This design was run with a modified .lib file in place of the original IHP SG13G2 PDK's. Gate delays, capacitances and power were changed (see the excerpt below), so these are not the results of the original IHP SG13G2. The PDK's .lef, .gds and wire RC files are unchanged.

[config.mk]
export PLATFORM = ihp-sg13g2
export DESIGN_NAME = gold_seq_ctrl
export DESIGN_NICKNAME = d
export VERILOG_FILES = /design/src/rtl/gold_pkg.sv /design/src/rtl/gold_chip_cnt.sv /design/src/rtl/gold_seq_ctrl.sv
export SDC_FILE = /design/constraint.sdc
export NUM_CORES = 1
export LEC_CHECK = 0
export ABC_AREA = 1
export BUFFER_PORTS_ARGS = -buffer_cell sg13g2_buf_2
export CAP_MARGIN = 20
export CORE_ASPECT_RATIO = 0.5
export CORE_MARGIN = 22
export CORE_UTILIZATION = 33
export CTS_CLUSTER_SIZE = 7
export DETAILED_ROUTE_END_ITERATION = 8
export LIB_FILES = /design/modified/sg13g2_stdcell_typ_1p20V_25C.lib
export PLACE_DENSITY_LB_ADDON = 0.2
export SLEW_MARGIN = 20
export SYNTH_ARGS = -nofsm -noshare
export SYNTH_HDL_FRONTEND = slang
export SYNTH_SLANG_ARGS = --single-unit
[constraint.sdc]
create_clock -name clkin -period 2.15 [get_ports clkin]
set_clock_uncertainty 0.15 [all_clocks]
set_input_delay 0.215 -clock clkin [delete_from_list [all_inputs] [get_ports clkin]]
set_output_delay 0.215 -clock clkin [all_outputs]
set_load 0.005 [all_outputs]
[src/rtl/gold_pkg.sv]
// Shared definitions for the Gold code sequencer: default code geometry and
// the controller state encoding.
package gold_pkg;

   localparam int GOLD_LENGTH   = 63;
   localparam int GOLD_POLY_LEN = $clog2(GOLD_LENGTH);

   typedef enum logic [1:0] {
      IDLE = 2'd0,
      LOAD = 2'd1,
      RUN  = 2'd2
   } state_t;

endpackage

[src/rtl/gold_chip_cnt.sv]
// Modulo-LENGTH chip counter with enable, synchronous clear and a wrap pulse
// that marks the last chip of each code period.
module gold_chip_cnt #(
   parameter int LENGTH = 63,
   parameter int WIDTH  = 6
) (
   input  logic             clkin,
   input  logic             rst,
   input  logic             en,
   input  logic             clear,
   output logic [WIDTH-1:0] count,
   output logic             wrap
);

   localparam logic [WIDTH-1:0] LAST = WIDTH'(LENGTH - 1);

   assign wrap = en && (count == LAST);

   // NOTE: sequential state uses non-blocking assignments so every register
   // samples the pre-edge values regardless of statement order.
   always_ff @(posedge clkin or posedge rst) begin
      if (rst) begin
         count <= '0;
      end else if (clear) begin
         count <= '0;
      end else if (en) begin
         count <= wrap ? '0 : count + WIDTH'(1);
      end
   end

endmodule

[src/rtl/gold_seq_ctrl.sv]
// Gold code run controller: accepts a seed/period request, strobes the seed
// load, then enables the generator for the requested number of code periods.
// Optional feature: define GOLD_SEQ_CTRL_STATS_EN to add the stat_periods epoch counter.
module gold_seq_ctrl
   import gold_pkg::*;
#(
   parameter int LENGTH   = GOLD_LENGTH,
   parameter int POLY_LEN = $clog2(LENGTH)
) (
   input  logic                clkin,
   input  logic                rst,
   input  logic                req_valid,
   output logic                req_ready,
   input  logic [POLY_LEN-1:0] req_seed_a,
   input  logic [POLY_LEN-1:0] req_seed_b,
   input  logic [7:0]          req_periods,
   input  logic                abort,
   output logic                gen_load,
   output logic [POLY_LEN-1:0] gen_seed_a,
   output logic [POLY_LEN-1:0] gen_seed_b,
   output logic                gen_en,
   output logic [POLY_LEN-1:0] chip_idx,
   output logic                epoch,
   output logic                done
`ifdef GOLD_SEQ_CTRL_STATS_EN
   ,
   output logic [15:0]         stat_periods
`endif
);

   localparam logic [POLY_LEN-1:0] SEED_ONE = POLY_LEN'(1);

   state_t     state;
   state_t     next_state;
   logic [7:0] remaining;
   logic       accept;
   logic       cnt_clear;

   assign accept    = (state == IDLE) && req_valid;
   assign req_ready = (state == IDLE);
   assign gen_load  = (state == LOAD);
   assign gen_en    = (state == RUN);
   // Clearing on the exit transition leaves chip_idx at 0 in the first IDLE cycle.
   assign cnt_clear = (next_state != RUN);

   gold_chip_cnt #(
      .LENGTH (LENGTH),
      .WIDTH  (POLY_LEN)
   ) u_chip_cnt (
      .clkin (clkin),
      .rst   (rst),
      .en    (gen_en),
      .clear (cnt_clear),
      .count (chip_idx),
      .wrap  (epoch)
   );

   always_ff @(posedge clkin or posedge rst) begin
      if (rst) begin
         state <= IDLE;
      end else begin
         state <= next_state;
      end
   end

   // NOTE: every output of this block gets a default first, so no path can
   // leave a value unassigned and infer a latch.
   always_comb begin
      next_state = state;
      done       = 1'b0;
      unique case (state)
         IDLE: if (req_valid) next_state = LOAD;
         LOAD: next_state = abort ? IDLE : RUN;
         RUN: begin
            if (abort) begin
               next_state = IDLE;
            end else if (epoch && (remaining == 8'd1)) begin
               done       = 1'b1;
               next_state = IDLE;
            end
         end
         default: next_state = IDLE;
      endcase
   end

   // A zero period count never decrements, which is what makes the run endless.
   always_ff @(posedge clkin or posedge rst) begin
      if (rst) begin
         remaining  <= 8'd0;
         gen_seed_a <= '0;
         gen_seed_b <= '0;
      end else if (accept) begin
         remaining  <= req_periods;
         gen_seed_a <= (req_seed_a == '0) ? SEED_ONE : req_seed_a;
         gen_seed_b <= (req_seed_b == '0) ? SEED_ONE : req_seed_b;
      end else if (epoch && (remaining != 8'd0)) begin
         remaining  <= remaining - 8'd1;
      end
   end

`ifdef GOLD_SEQ_CTRL_STATS_EN
   always_ff @(posedge clkin or posedge rst) begin
      if (rst) begin
         stat_periods <= 16'd0;
      end else if (epoch && (stat_periods != 16'hFFFF)) begin
         stat_periods <= stat_periods + 16'd1;
      end
   end
`endif

endmodule

[ihp-sg13g2_excerpts/config.mk]
# Excerpt of ihp-sg13g2/config.mk
# The design's config.mk overrides what is set with ?=.
export DONT_USE_CELLS += \
sg13g2_lgcp_1 \
sg13g2_sighold \
sg13g2_slgcp_1 \
sg13g2_dfrbp_2
export IO_PLACER_V ?= Metal2
export IO_PLACER_H ?= Metal3
export MIN_ROUTING_LAYER    ?= Metal2
export MAX_ROUTING_LAYER    ?= Metal5
[ihp-sg13g2_excerpts/tech.lef]
# Excerpt of ihp-sg13g2/lef/sg13g2_tech.lef
LAYER Metal2
  TYPE ROUTING ;
  DIRECTION VERTICAL ;
  PITCH 0.48 ;
  WIDTH 0.20 ;
END Metal2
LAYER Metal3
  TYPE ROUTING ;
  DIRECTION HORIZONTAL ;
  PITCH 0.42 ;
  WIDTH 0.20 ;
END Metal3
LAYER Metal4
  TYPE ROUTING ;
  DIRECTION VERTICAL ;
  PITCH 0.48 ;
  WIDTH 0.20 ;
END Metal4
LAYER Metal5
  TYPE ROUTING ;
  DIRECTION HORIZONTAL ;
  PITCH 0.42 ;
  WIDTH 0.20 ;
END Metal5
# Excerpt of ihp-sg13g2/lef/sg13g2_stdcell.lef
SITE CoreSite
  CLASS CORE ;
  SIZE 0.48 BY 3.78 ;
END CoreSite
[ihp-sg13g2_excerpts/setRC.tcl]
# Excerpt of ihp-sg13g2/setRC.tcl
# kohm/um and pF/um, for estimates until the routed wires are extracted.
set_layer_rc -layer Metal2 -resistance 2.53519E-03 -capacitance 1.69121E-04
set_layer_rc -layer Metal3 -resistance 1.54329E-03 -capacitance 1.82832E-04
set_layer_rc -layer Metal4 -resistance 6.31424E-04 -capacitance 1.66454E-04
set_layer_rc -layer Metal5 -resistance 6.84051E-04 -capacitance 8.57431E-05
set_wire_rc -signal -resistance 2.07259E-03 -capacitance 1.73072E-04
set_wire_rc -clock -resistance 2.48603E-03 -capacitance 1.44812E-04
[ihp-sg13g2_excerpts/modified/cells.lib]
/* modified .lib (not the original values) */
/* An excerpt, not the whole library; the values are the modified ones that the flow read. It holds,
   for a selection of cell families, the type with the most instances after synthesis. Some cells of
   the worst setup path after layout are included. Delay tables are given for some arcs of that
   path, cut to the rows and columns near its slews and loads. Further tables are examples, with
   their first few index points only. Everything else is left out. */
/* /design/modified/sg13g2_stdcell_typ_1p20V_25C.lib (modified) */
library (sg13g2_stdcell_typ_1p20V_25C) {
  delay_model : table_lookup;
  capacitive_load_unit (1,pf);
  leakage_power_unit : "1pW";
  time_unit : "1ns";
  voltage_unit : "1V";
  input_threshold_pct_fall : 50;
  input_threshold_pct_rise : 50;
  nom_voltage : 1.2;
  output_threshold_pct_fall : 50;
  output_threshold_pct_rise : 50;
  slew_lower_threshold_pct_fall : 20;
  slew_lower_threshold_pct_rise : 20;
  slew_upper_threshold_pct_fall : 80;
  slew_upper_threshold_pct_rise : 80;
  power_lut_template (POWER_7x7ds1) {
    variable_1 : input_transition_time;
    variable_2 : total_output_net_capacitance;
  }
  lu_table_template (TIMING_DELAY_7x7ds1) {
    variable_1 : input_net_transition;
    variable_2 : total_output_net_capacitance;
  }
  power_lut_template (passive_POWER_7x1ds1) {
    variable_1 : input_transition_time;
  }
  cell (sg13g2_a21oi_1) {
    area : 9.072;
    cell_leakage_power : 101.885;
    pin (Y) {
      direction : "output";
      function : "!((A1*A2)+B1)";
      timing () {
        related_pin : "A1";
        timing_sense : negative_unate;
        timing_type : combinational;
        cell_rise (TIMING_DELAY_7x7ds1) {
          index_1 ("0.0186, 0.0966");
          index_2 ("0.001, 0.0234");
          values ( \
            "0.0351826, 0.134027", \
            "0.0544859, 0.158371" \
          );
        }
      }
    }
    pin (A1) {
      direction : "input";
      capacitance : 0.00373726;
      rise_capacitance : 0.00370254;
      fall_capacitance : 0.00377198;
    }
    pin (A2) {
      direction : "input";
      capacitance : 0.00378137;
      rise_capacitance : 0.00383882;
      fall_capacitance : 0.00372392;
    }
    pin (B1) {
      direction : "input";
      capacitance : 0.00356908;
      rise_capacitance : 0.00365651;
      fall_capacitance : 0.00348166;
    }
  }
  cell (sg13g2_and2_1) {
    area : 9.072;
    cell_leakage_power : 170.636;
    pin (X) {
      direction : "output";
      function : "(A*B)";
      timing () {
        related_pin : "A";
        timing_sense : positive_unate;
        timing_type : combinational;
        cell_rise (TIMING_DELAY_7x7ds1) {
          index_1 ("0.0186, 0.0966");
          index_2 ("0.001, 0.0234, 0.039");
          values ( \
            "0.0583418, 0.118872, 0.157331", \
            "0.0866687, 0.148056, 0.186447" \
          );
        }
      }
    }
    pin (A) {
      direction : "input";
      capacitance : 0.00322905;
      rise_capacitance : 0.00323135;
      fall_capacitance : 0.00322674;
    }
    pin (B) {
      direction : "input";
      capacitance : 0.00322087;
      rise_capacitance : 0.00328866;
      fall_capacitance : 0.00315308;
    }
  }
  cell (sg13g2_buf_2) {
    area : 9.072;
    pin (X) {
      direction : "output";
      function : "A";
      timing () {
        related_pin : "A";
        timing_sense : positive_unate;
        timing_type : combinational;
        cell_rise (TIMING_DELAY_7x7ds1) {
          index_1 ("0.0186, 0.0966");
          index_2 ("0.001, 0.0468, 0.078");
          values ( \
            "0.0515828, 0.116106, 0.15637", \
            "0.0860277, 0.151545, 0.191765" \
          );
        }
      }
    }
    pin (A) {
      direction : "input";
      capacitance : 0.00240972;
      rise_capacitance : 0.00244996;
      fall_capacitance : 0.00236948;
    }
  }
  cell (sg13g2_buf_8) {
    area : 23.5872;
    cell_leakage_power : 734.251;
    pin (X) {
      direction : "output";
      function : "A";
    }
    pin (A) {
      direction : "input";
      capacitance : 0.00788052;
      rise_capacitance : 0.00801214;
      fall_capacitance : 0.0077489;
    }
  }
  cell (sg13g2_dfrbpq_1) {
    area : 48.9888;
    cell_leakage_power : 474.78;
    pin (Q) {
      direction : "output";
      function : "IQ";
      timing () {
        related_pin : "CLK";
        timing_sense : non_unate;
        timing_type : rising_edge;
        cell_rise (TIMING_DELAY_7x7ds1) {
          index_1 ("0.0186, 0.0966, 0.174");
          index_2 ("0.0234, 0.039, 0.0648");
          values ( \
            "0.230418, 0.275467, 0.350212", \
            "0.27009, 0.315259, 0.389632", \
            "0.29666, 0.341818, 0.416179" \
          );
        }
      }
    }
    pin (CLK) {
      direction : "input";
      capacitance : 0.0034621;
      rise_capacitance : 0.00371169;
      fall_capacitance : 0.00317091;
      internal_power () {
        rise_power (passive_POWER_7x1ds1) {
          index_1 ("0.0186, 0.0966");
          values ( \
            "0.00740136, 0.00714254" \
          );
        }
      }
    }
    pin (D) {
      direction : "input";
      capacitance : 0.00177452;
      rise_capacitance : 0.00176191;
      fall_capacitance : 0.00178715;
    }
    pin (RESET_B) {
      direction : "input";
      capacitance : 0.00635832;
      rise_capacitance : 0.00637074;
      fall_capacitance : 0.00634798;
    }
    ff (IQ,IQN) {
      clear : "RESET_B'";
      clocked_on : "CLK";
      next_state : "D";
    }
  }
  cell (sg13g2_inv_1) {
    area : 5.4432;
    cell_leakage_power : 69.3035;
    pin (Y) {
      direction : "output";
      function : "!(A)";
      timing () {
        related_pin : "A";
        timing_sense : negative_unate;
        timing_type : combinational;
        cell_rise (TIMING_DELAY_7x7ds1) {
          index_1 ("0.0186, 0.0966");
          index_2 ("0.001, 0.0234, 0.039");
          values ( \
            "0.0158348, 0.0653706, 0.0986655", \
            "0.0306717, 0.0980818, 0.132703" \
          );
        }
      }
    }
    pin (A) {
      direction : "input";
      capacitance : 0.00332624;
      rise_capacitance : 0.00338627;
      fall_capacitance : 0.00326622;
    }
  }
  cell (sg13g2_mux2_1) {
    area : 18.144;
    cell_leakage_power : 197.071;
    pin (X) {
      direction : "output";
      function : "(!S*A0)+(S*A1)";
      timing () {
        related_pin : "A0";
        timing_sense : positive_unate;
        timing_type : combinational;
        cell_rise (TIMING_DELAY_7x7ds1) {
          index_1 ("0.0186, 0.0966, 0.174");
          index_2 ("0.001, 0.0234");
          values ( \
            "0.0637652, 0.120764", \
            "0.0924288, 0.149696", \
            "0.111934, 0.169922" \
          );
        }
      }
    }
    pin (A0) {
      direction : "input";
      capacitance : 0.00328105;
      rise_capacitance : 0.00333115;
      fall_capacitance : 0.00323093;
    }
    pin (A1) {
      direction : "input";
      capacitance : 0.00340384;
      rise_capacitance : 0.00345374;
      fall_capacitance : 0.00335394;
    }
    pin (S) {
      direction : "input";
      capacitance : 0.00595937;
      rise_capacitance : 0.00601398;
      fall_capacitance : 0.00590476;
    }
  }
  cell (sg13g2_nand2_1) {
    area : 7.2576;
    cell_leakage_power : 77.1833;
    pin (Y) {
      direction : "output";
      function : "!(A*B)";
      internal_power () {
        related_pin : "B";
        rise_power (POWER_7x7ds1) {
          index_1 ("0.0186, 0.0966");
          index_2 ("0.001, 0.0234");
          values ( \
            "0.00168797, 0.00181564", \
            "0.00155596, 0.00169785" \
          );
        }
      }
    }
    pin (A) {
      direction : "input";
      capacitance : 0.00392486;
      rise_capacitance : 0.00398159;
      fall_capacitance : 0.00386814;
    }
    pin (B) {
      direction : "input";
      capacitance : 0.00405024;
      rise_capacitance : 0.0042106;
      fall_capacitance : 0.00388987;
    }
  }
  cell (sg13g2_nand2_2) {
    area : 10.8864;
    pin (Y) {
      direction : "output";
      function : "!(A*B)";
      timing () {
        related_pin : "A";
        timing_sense : negative_unate;
        timing_type : combinational;
        cell_fall (TIMING_DELAY_7x7ds1) {
          index_1 ("0.0186, 0.0966, 0.174");
          index_2 ("0.001, 0.0468");
          values ( \
            "0.0274814, 0.127202", \
            "0.0481776, 0.168186", \
            "0.0598548, 0.203785" \
          );
        }
      }
    }
    pin (A) {
      direction : "input";
      capacitance : 0.0076046;
      rise_capacitance : 0.00773054;
      fall_capacitance : 0.00747868;
    }
    pin (B) {
      direction : "input";
      capacitance : 0.00776986;
      rise_capacitance : 0.00809514;
      fall_capacitance : 0.00744457;
    }
  }
  cell (sg13g2_nor2_1) {
    area : 7.2576;
    cell_leakage_power : 62.1926;
    pin (Y) {
      direction : "output";
      function : "!(A+B)";
      internal_power () {
        related_pin : "B";
        rise_power (POWER_7x7ds1) {
          index_1 ("0.0186, 0.0966, 0.174");
          index_2 ("0.001, 0.0234, 0.039");
          values ( \
            "0.00178203, 0.00211535, 0.00211735", \
            "0.00171549, 0.00191327, 0.00194161", \
            "0.00183842, 0.00189563, 0.00191082" \
          );
        }
      }
    }
    pin (A) {
      direction : "input";
      capacitance : 0.00282783;
      rise_capacitance : 0.00280133;
      fall_capacitance : 0.00285434;
    }
    pin (B) {
      direction : "input";
      capacitance : 0.00271473;
      rise_capacitance : 0.00278328;
      fall_capacitance : 0.00264617;
    }
  }
  cell (sg13g2_nor2_2) {
    area : 10.8864;
    pin (Y) {
      direction : "output";
      function : "!(A+B)";
      timing () {
        related_pin : "A";
        timing_sense : negative_unate;
        timing_type : combinational;
        cell_rise (TIMING_DELAY_7x7ds1) {
          index_1 ("0.0186, 0.0966, 0.174");
          index_2 ("0.001, 0.0234");
          values ( \
            "0.043728, 0.117885", \
            "0.0696282, 0.151957", \
            "0.0827953, 0.17841" \
          );
        }
      }
    }
    pin (A) {
      direction : "input";
      capacitance : 0.00539709;
      rise_capacitance : 0.00535457;
      fall_capacitance : 0.00543961;
    }
    pin (B) {
      direction : "input";
      capacitance : 0.00521202;
      rise_capacitance : 0.00534854;
      fall_capacitance : 0.00507548;
    }
  }
  cell (sg13g2_o21ai_1) {
    area : 9.072;
    cell_leakage_power : 91.1808;
    pin (Y) {
      direction : "output";
      function : "!((A1+A2)*B1)";
      timing () {
        related_pin : "A1";
        timing_sense : negative_unate;
        timing_type : combinational;
        cell_rise (TIMING_DELAY_7x7ds1) {
          index_1 ("0.0186, 0.0966");
          index_2 ("0.001, 0.0234");
          values ( \
            "0.0695152, 0.232572", \
            "0.0991622, 0.266273" \
          );
        }
      }
    }
    pin (A1) {
      direction : "input";
      capacitance : 0.00330412;
      rise_capacitance : 0.0033949;
      fall_capacitance : 0.00321334;
    }
    pin (A2) {
      direction : "input";
      capacitance : 0.00327379;
      rise_capacitance : 0.00345699;
      fall_capacitance : 0.00309059;
    }
    pin (B1) {
      direction : "input";
      capacitance : 0.00314544;
      rise_capacitance : 0.00323363;
      fall_capacitance : 0.00305725;
    }
  }
  cell (sg13g2_xnor2_1) {
    area : 14.5152;
    cell_leakage_power : 212.296;
    pin (Y) {
      direction : "output";
      function : "!(A^B)";
      timing () {
        related_pin : "A";
        timing_sense : non_unate;
        timing_type : combinational;
        cell_rise (TIMING_DELAY_7x7ds1) {
          index_1 ("0.0186, 0.0966");
          index_2 ("0.001, 0.0234, 0.039");
          values ( \
            "0.0587478, 0.201328, 0.298455", \
            "0.0884928, 0.23607, 0.333589" \
          );
        }
      }
    }
    pin (A) {
      direction : "input";
      capacitance : 0.0062964;
      rise_capacitance : 0.00633358;
      fall_capacitance : 0.00625923;
    }
    pin (B) {
      direction : "input";
      capacitance : 0.00569891;
      rise_capacitance : 0.00572276;
      fall_capacitance : 0.00567505;
    }
  }
}
(results with the modified .lib)
## The excerpt's cells in the synthesized netlist

Instances and area:

| cell | count | area of all instances (um^2) |
|---|---|---|
| dfrbpq_1 | 28 | 1371.7 |
| nand2_1 | 24 | 174.2 |
| nor2_1 | 22 | 159.7 |
| inv_1 | 21 | 114.3 |
| a21oi_1 | 15 | 136.1 |
| nor2_2 | 11 | 119.8 |
| mux2_1 | 6 | 108.9 |
| nand2_2 | 6 | 65.3 |
| o21ai_1 | 4 | 36.3 |
| xnor2_1 | 3 | 43.5 |
| buf_8 | 1 | 23.6 |
| and2_1 | 1 | 9.1 |
| buf_2 | 1 | 9.1 |
| types not in the excerpt (16) | 33 | 361.0 |
| all cells | 176 | 2732.4 |

## Worst setup path after layout, arc by arc

With extracted wires. A load is pins plus wire; the timer also models wire resistance, so a delay can differ from the table's value at that load.

| launch | value |
|---|---|
| path type | flip-flop to output port |
| clock arrival at the launching flip-flop | 0.1780 ns |

Arc by arc:

| cell | pins | edges | wire delay to the input (ns) | input transition (ns) | fanout | load capacitance (pF) | cell delay (ns) | output arrival (ns) |
|---|---|---|---|---|---|---|---|---|
| dfrbpq_1 | CLK to Q | rise to rise | 0.0000 | 0.0500 | 5 | 0.0296 | 0.2640 | 0.4420 |
| nand2_2 | A to Y | rise to fall | 0.0004 | 0.1306 | 2 | 0.0114 | 0.0830 | 0.5254 |
| nor2_2 | A to Y | fall to rise | 0.0001 | 0.0613 | 1 | 0.0085 | 0.0842 | 0.6097 |
| nand2_2 | B to Y | rise to fall | 0.0000 | 0.0632 | 3 | 0.0215 | 0.0940 | 0.7038 |
| nor2b_2 | A to Y | fall to rise | 0.0002 | 0.0785 | 3 | 0.0161 | 0.1057 | 0.8097 |
| nand2_1 | A to Y | rise to fall | 0.0001 | 0.0990 | 1 | 0.0043 | 0.0692 | 0.8789 |
| nor2_1 | B to Y | fall to rise | 0.0000 | 0.0616 | 1 | 0.0028 | 0.0660 | 0.9449 |
| buf_2 | A to X | rise to rise | 0.0000 | 0.0550 | 1 | 0.0088 | 0.0787 | 1.0236 |

| end of the path | value |
|---|---|
| arrival time | 1.0237 ns |
| required time | 1.7850 ns |
| setup slack | 0.7613 ns |

(results with the modified .lib)
==> results.cfg <==
[clocking]
cts_resized = 0
cts.path.max_buffers = 2
path_clk_slew_ns = 0.05
worstSkewPairLatency_ns = 0.18
postCtsSetupBuffers = 0
hold_buffers = 0
cts_tree = built
root_buffer = buf_4
cts_sinks = 28
numCtsBuffers = 5
htreeDepth = 2

[timing]
drv_slew = 0
max_freq_mhz = 720
drv_fanout = 0
relSlewSlack = 0.868
period_needed_ns = 1.39
setup_violations = 0
worst_pin_slew_ns = 0.330
setup_ws_ns = 0.761
fin_crit_sh = 0.646
grt_setup_unrepaired = false
setup_tns_ns = 0
hold_violations = 0

[status]
outcome = finished, final reports clean

[worst_setup_path]
crit_type = register to output pin
crit_path_end = done
critPathMaxFanout = 5
cp.required_ns = 1.78
r2r_start = state[1]
cp-start-kind = register
reg2reg_to = remaining[6]
r2r_cells = 8
cp-end-kind = output pin
crit_arrival_ns = 1.02
r2r_setup_slack_ns = 0.88
cp-startpoint = u_chip_cnt.count[2]

[hold_path]
holdCritPathClass = input pin to register

[synthesis]
synth_compound_area_frac = 0.0903
netlist_instances = 176
yosysSeqAreaShare = 0.502
synthMuxAreaShare = 0.0471
yosys.cell_types.count = 29
avgSynthCellArea_um2 = 15.5
ys_seq_elements = 28
synth_comb_area_leader = simple AND/OR/NAND/NOR gates
synth_xor_area_frac = 0.0212
synthSimpleGateAreaFrac = 0.270
syn-cell-area_um2 = 2730
synthFlopType = dfrbpq_1
ys_warn_count = 1
synth_nets = 200

[routing]
dr.first_iter.drc_count = 48
wl_metal3_um = 2240
drt-total-wl_um = 5250
routedWlPerCell_um = 22.6
wl_metal4_um = 4
via_per_inst = 5.18
routed-via-count = 1202
antenna_left = 0
wl_metal2_um = 3010
drt_pass1_iterations = 4
drcViolationCount = 0

[placement]
place_hpwl_um = 4330
gp_congestion = 0.522
pre_cts_ws_ns = 0.886
portBuffers = 46

[floorplanning]
dieHeight_um = 108
initial_core_util = 0.353
core_area_um2 = 7750
die_x_um = 173
num_tap_cells = 0
ioPinCount = 47
die-area_um2 = 18700
rows = 16

[flow_run]
cap_viol_max_count = 0

[cells_and_area]
drive_gt1_frac = 0.332
fin_nets = 258
n_antenna_cell = 0
syn_to_final_growth_pct = 18.3
fillers = 484

[grt]
antenna_found_initial = 0
grt_pass1_vias = 1371
track_usage = 0.0400
grt_max_degree = 9
grt_pass1_wl_um = 8500
overflow = 0

[pwr]
vdd_ir_drop_max_v = 0.00493
p_leak_uw = 0.286
power_uw = 1110
powerDensity_nw_per_um2 = 344
## worst max-delay path, stage by stage (launching register included)
cell      delay [ns]
dfrbpq_1        0.26
nand2_2         0.08
nor2_2          0.08
nand2_2         0.09
nor2b_2         0.11
nand2_1         0.07
nor2_1          0.07
buf_2           0.08
## cell usage in the layout (no fill, tap or decap), types with 2 or more instances in the layout
cell and instances:
buf_1 8, mux2_1 6, nand2_1 24, nand2_2 6, nor2b_1 4, nor2_1 22
a21oi_2 2, inv_1 21, nand3_1 7, inv_4 2, o21ai_1 4, nor2_2 11
buf_2 46, xnor2_1 3, buf_4 5, nand2b_1 4, a22oi_1 3, a21oi_1 15
nor2b_2 2, dfrbpq_1 28
## Yosys cell counts, types with 3 or more instances
cell type / number / area share
nand2b_1: 4 / 0.013
inv_1: 21 / 0.042
nand3_1: 7 / 0.023
a22oi_1: 3 / 0.012
nand2_1: 24 / 0.064
nor2b_1: 4 / 0.013
nor2_2: 11 / 0.044
dfrbpq_1: 28 / 0.50
xnor2_1: 3 / 0.016
nor2_1: 22 / 0.058
a21oi_1: 15 / 0.050
o21ai_1: 4 / 0.013
nand2_2: 6 / 0.024
mux2_1: 6 / 0.040
## stage by stage
step | instances | hold WS [ns] | util | instance area, µm²
after detailed placement | 227 | 0.134 | 0.408 | 3160
after floorplan | 176 | 0.123 | - | 2730
after CTS | 232 | 0.0371 | 0.417 | 3230
after global placement | 227 | 0.124 | 0.408 | 3160
final | 232 | 0.0439 | 0.417 | 3230
after global routing | 232 | 0.0338 | 0.417 | 3230
## worst min path at each step
stage	endpoint	cells after the start	startpoint	slack (ns)
2_1_floorplan	gen_seed_b[0]	2	gen_seed_b[0]	0.12
3_3_place_gp	gen_seed_b[0]	2	gen_seed_b[0]	0.12
3_5_place_dp	gen_seed_b[0]	2	gen_seed_b[0]	0.13
4_1_cts	gen_seed_b[3]	3	req_seed_b[3]	0.04
5_1_grt	remaining[7]	2	req_periods[7]	0.03
6_report	gen_seed_b[3]	3	req_seed_b[3]	0.04
## sequential cells by signal, indices dropped and copies added (netlist names)
| signal | flops |
|---|---|
| gen_seed_a | 6 |
| gen_seed_b | 6 |
| remaining | 8 |
| state | 2 |
| u_chip_cnt.count | 6 |
## logic make-up after synthesis
group                  count (synthesis)
multiplexers                           7
buffers and inverters                 27
AO/OA/AOI/OAI                         25
AND/OR/NAND/NOR                       85
flip-flops                            28
XOR/XNOR                               4
## power breakdown
group | switching [µW] | internal [µW]
logic | 170 | 127
clock network | 118 | 61.5
registers | 59.9 | 574
## layout make-up
| cell class | count | area (µm²) | share of cell area |
|---|---|---|---|
| Multi-Input combinational cell | 121 | 1170 | 0.362 |
| Timing Repair Buffer | 54 | 475 | 0.147 |
| Sequential cell | 28 | 1370 | 0.424 |
| Clock buffer | 5 | 72.6 | 0.0224 |
| Inverter | 24 | 143 | 0.0443 |
## metal layers
layer,global-route usage,share of wire
Metal5,0,0
Metal2,0.0966,0.57
Metal3,0.0661,0.43
Metal4,0,0.00076
No activity file was read; power rests on OpenSTA's default activity.
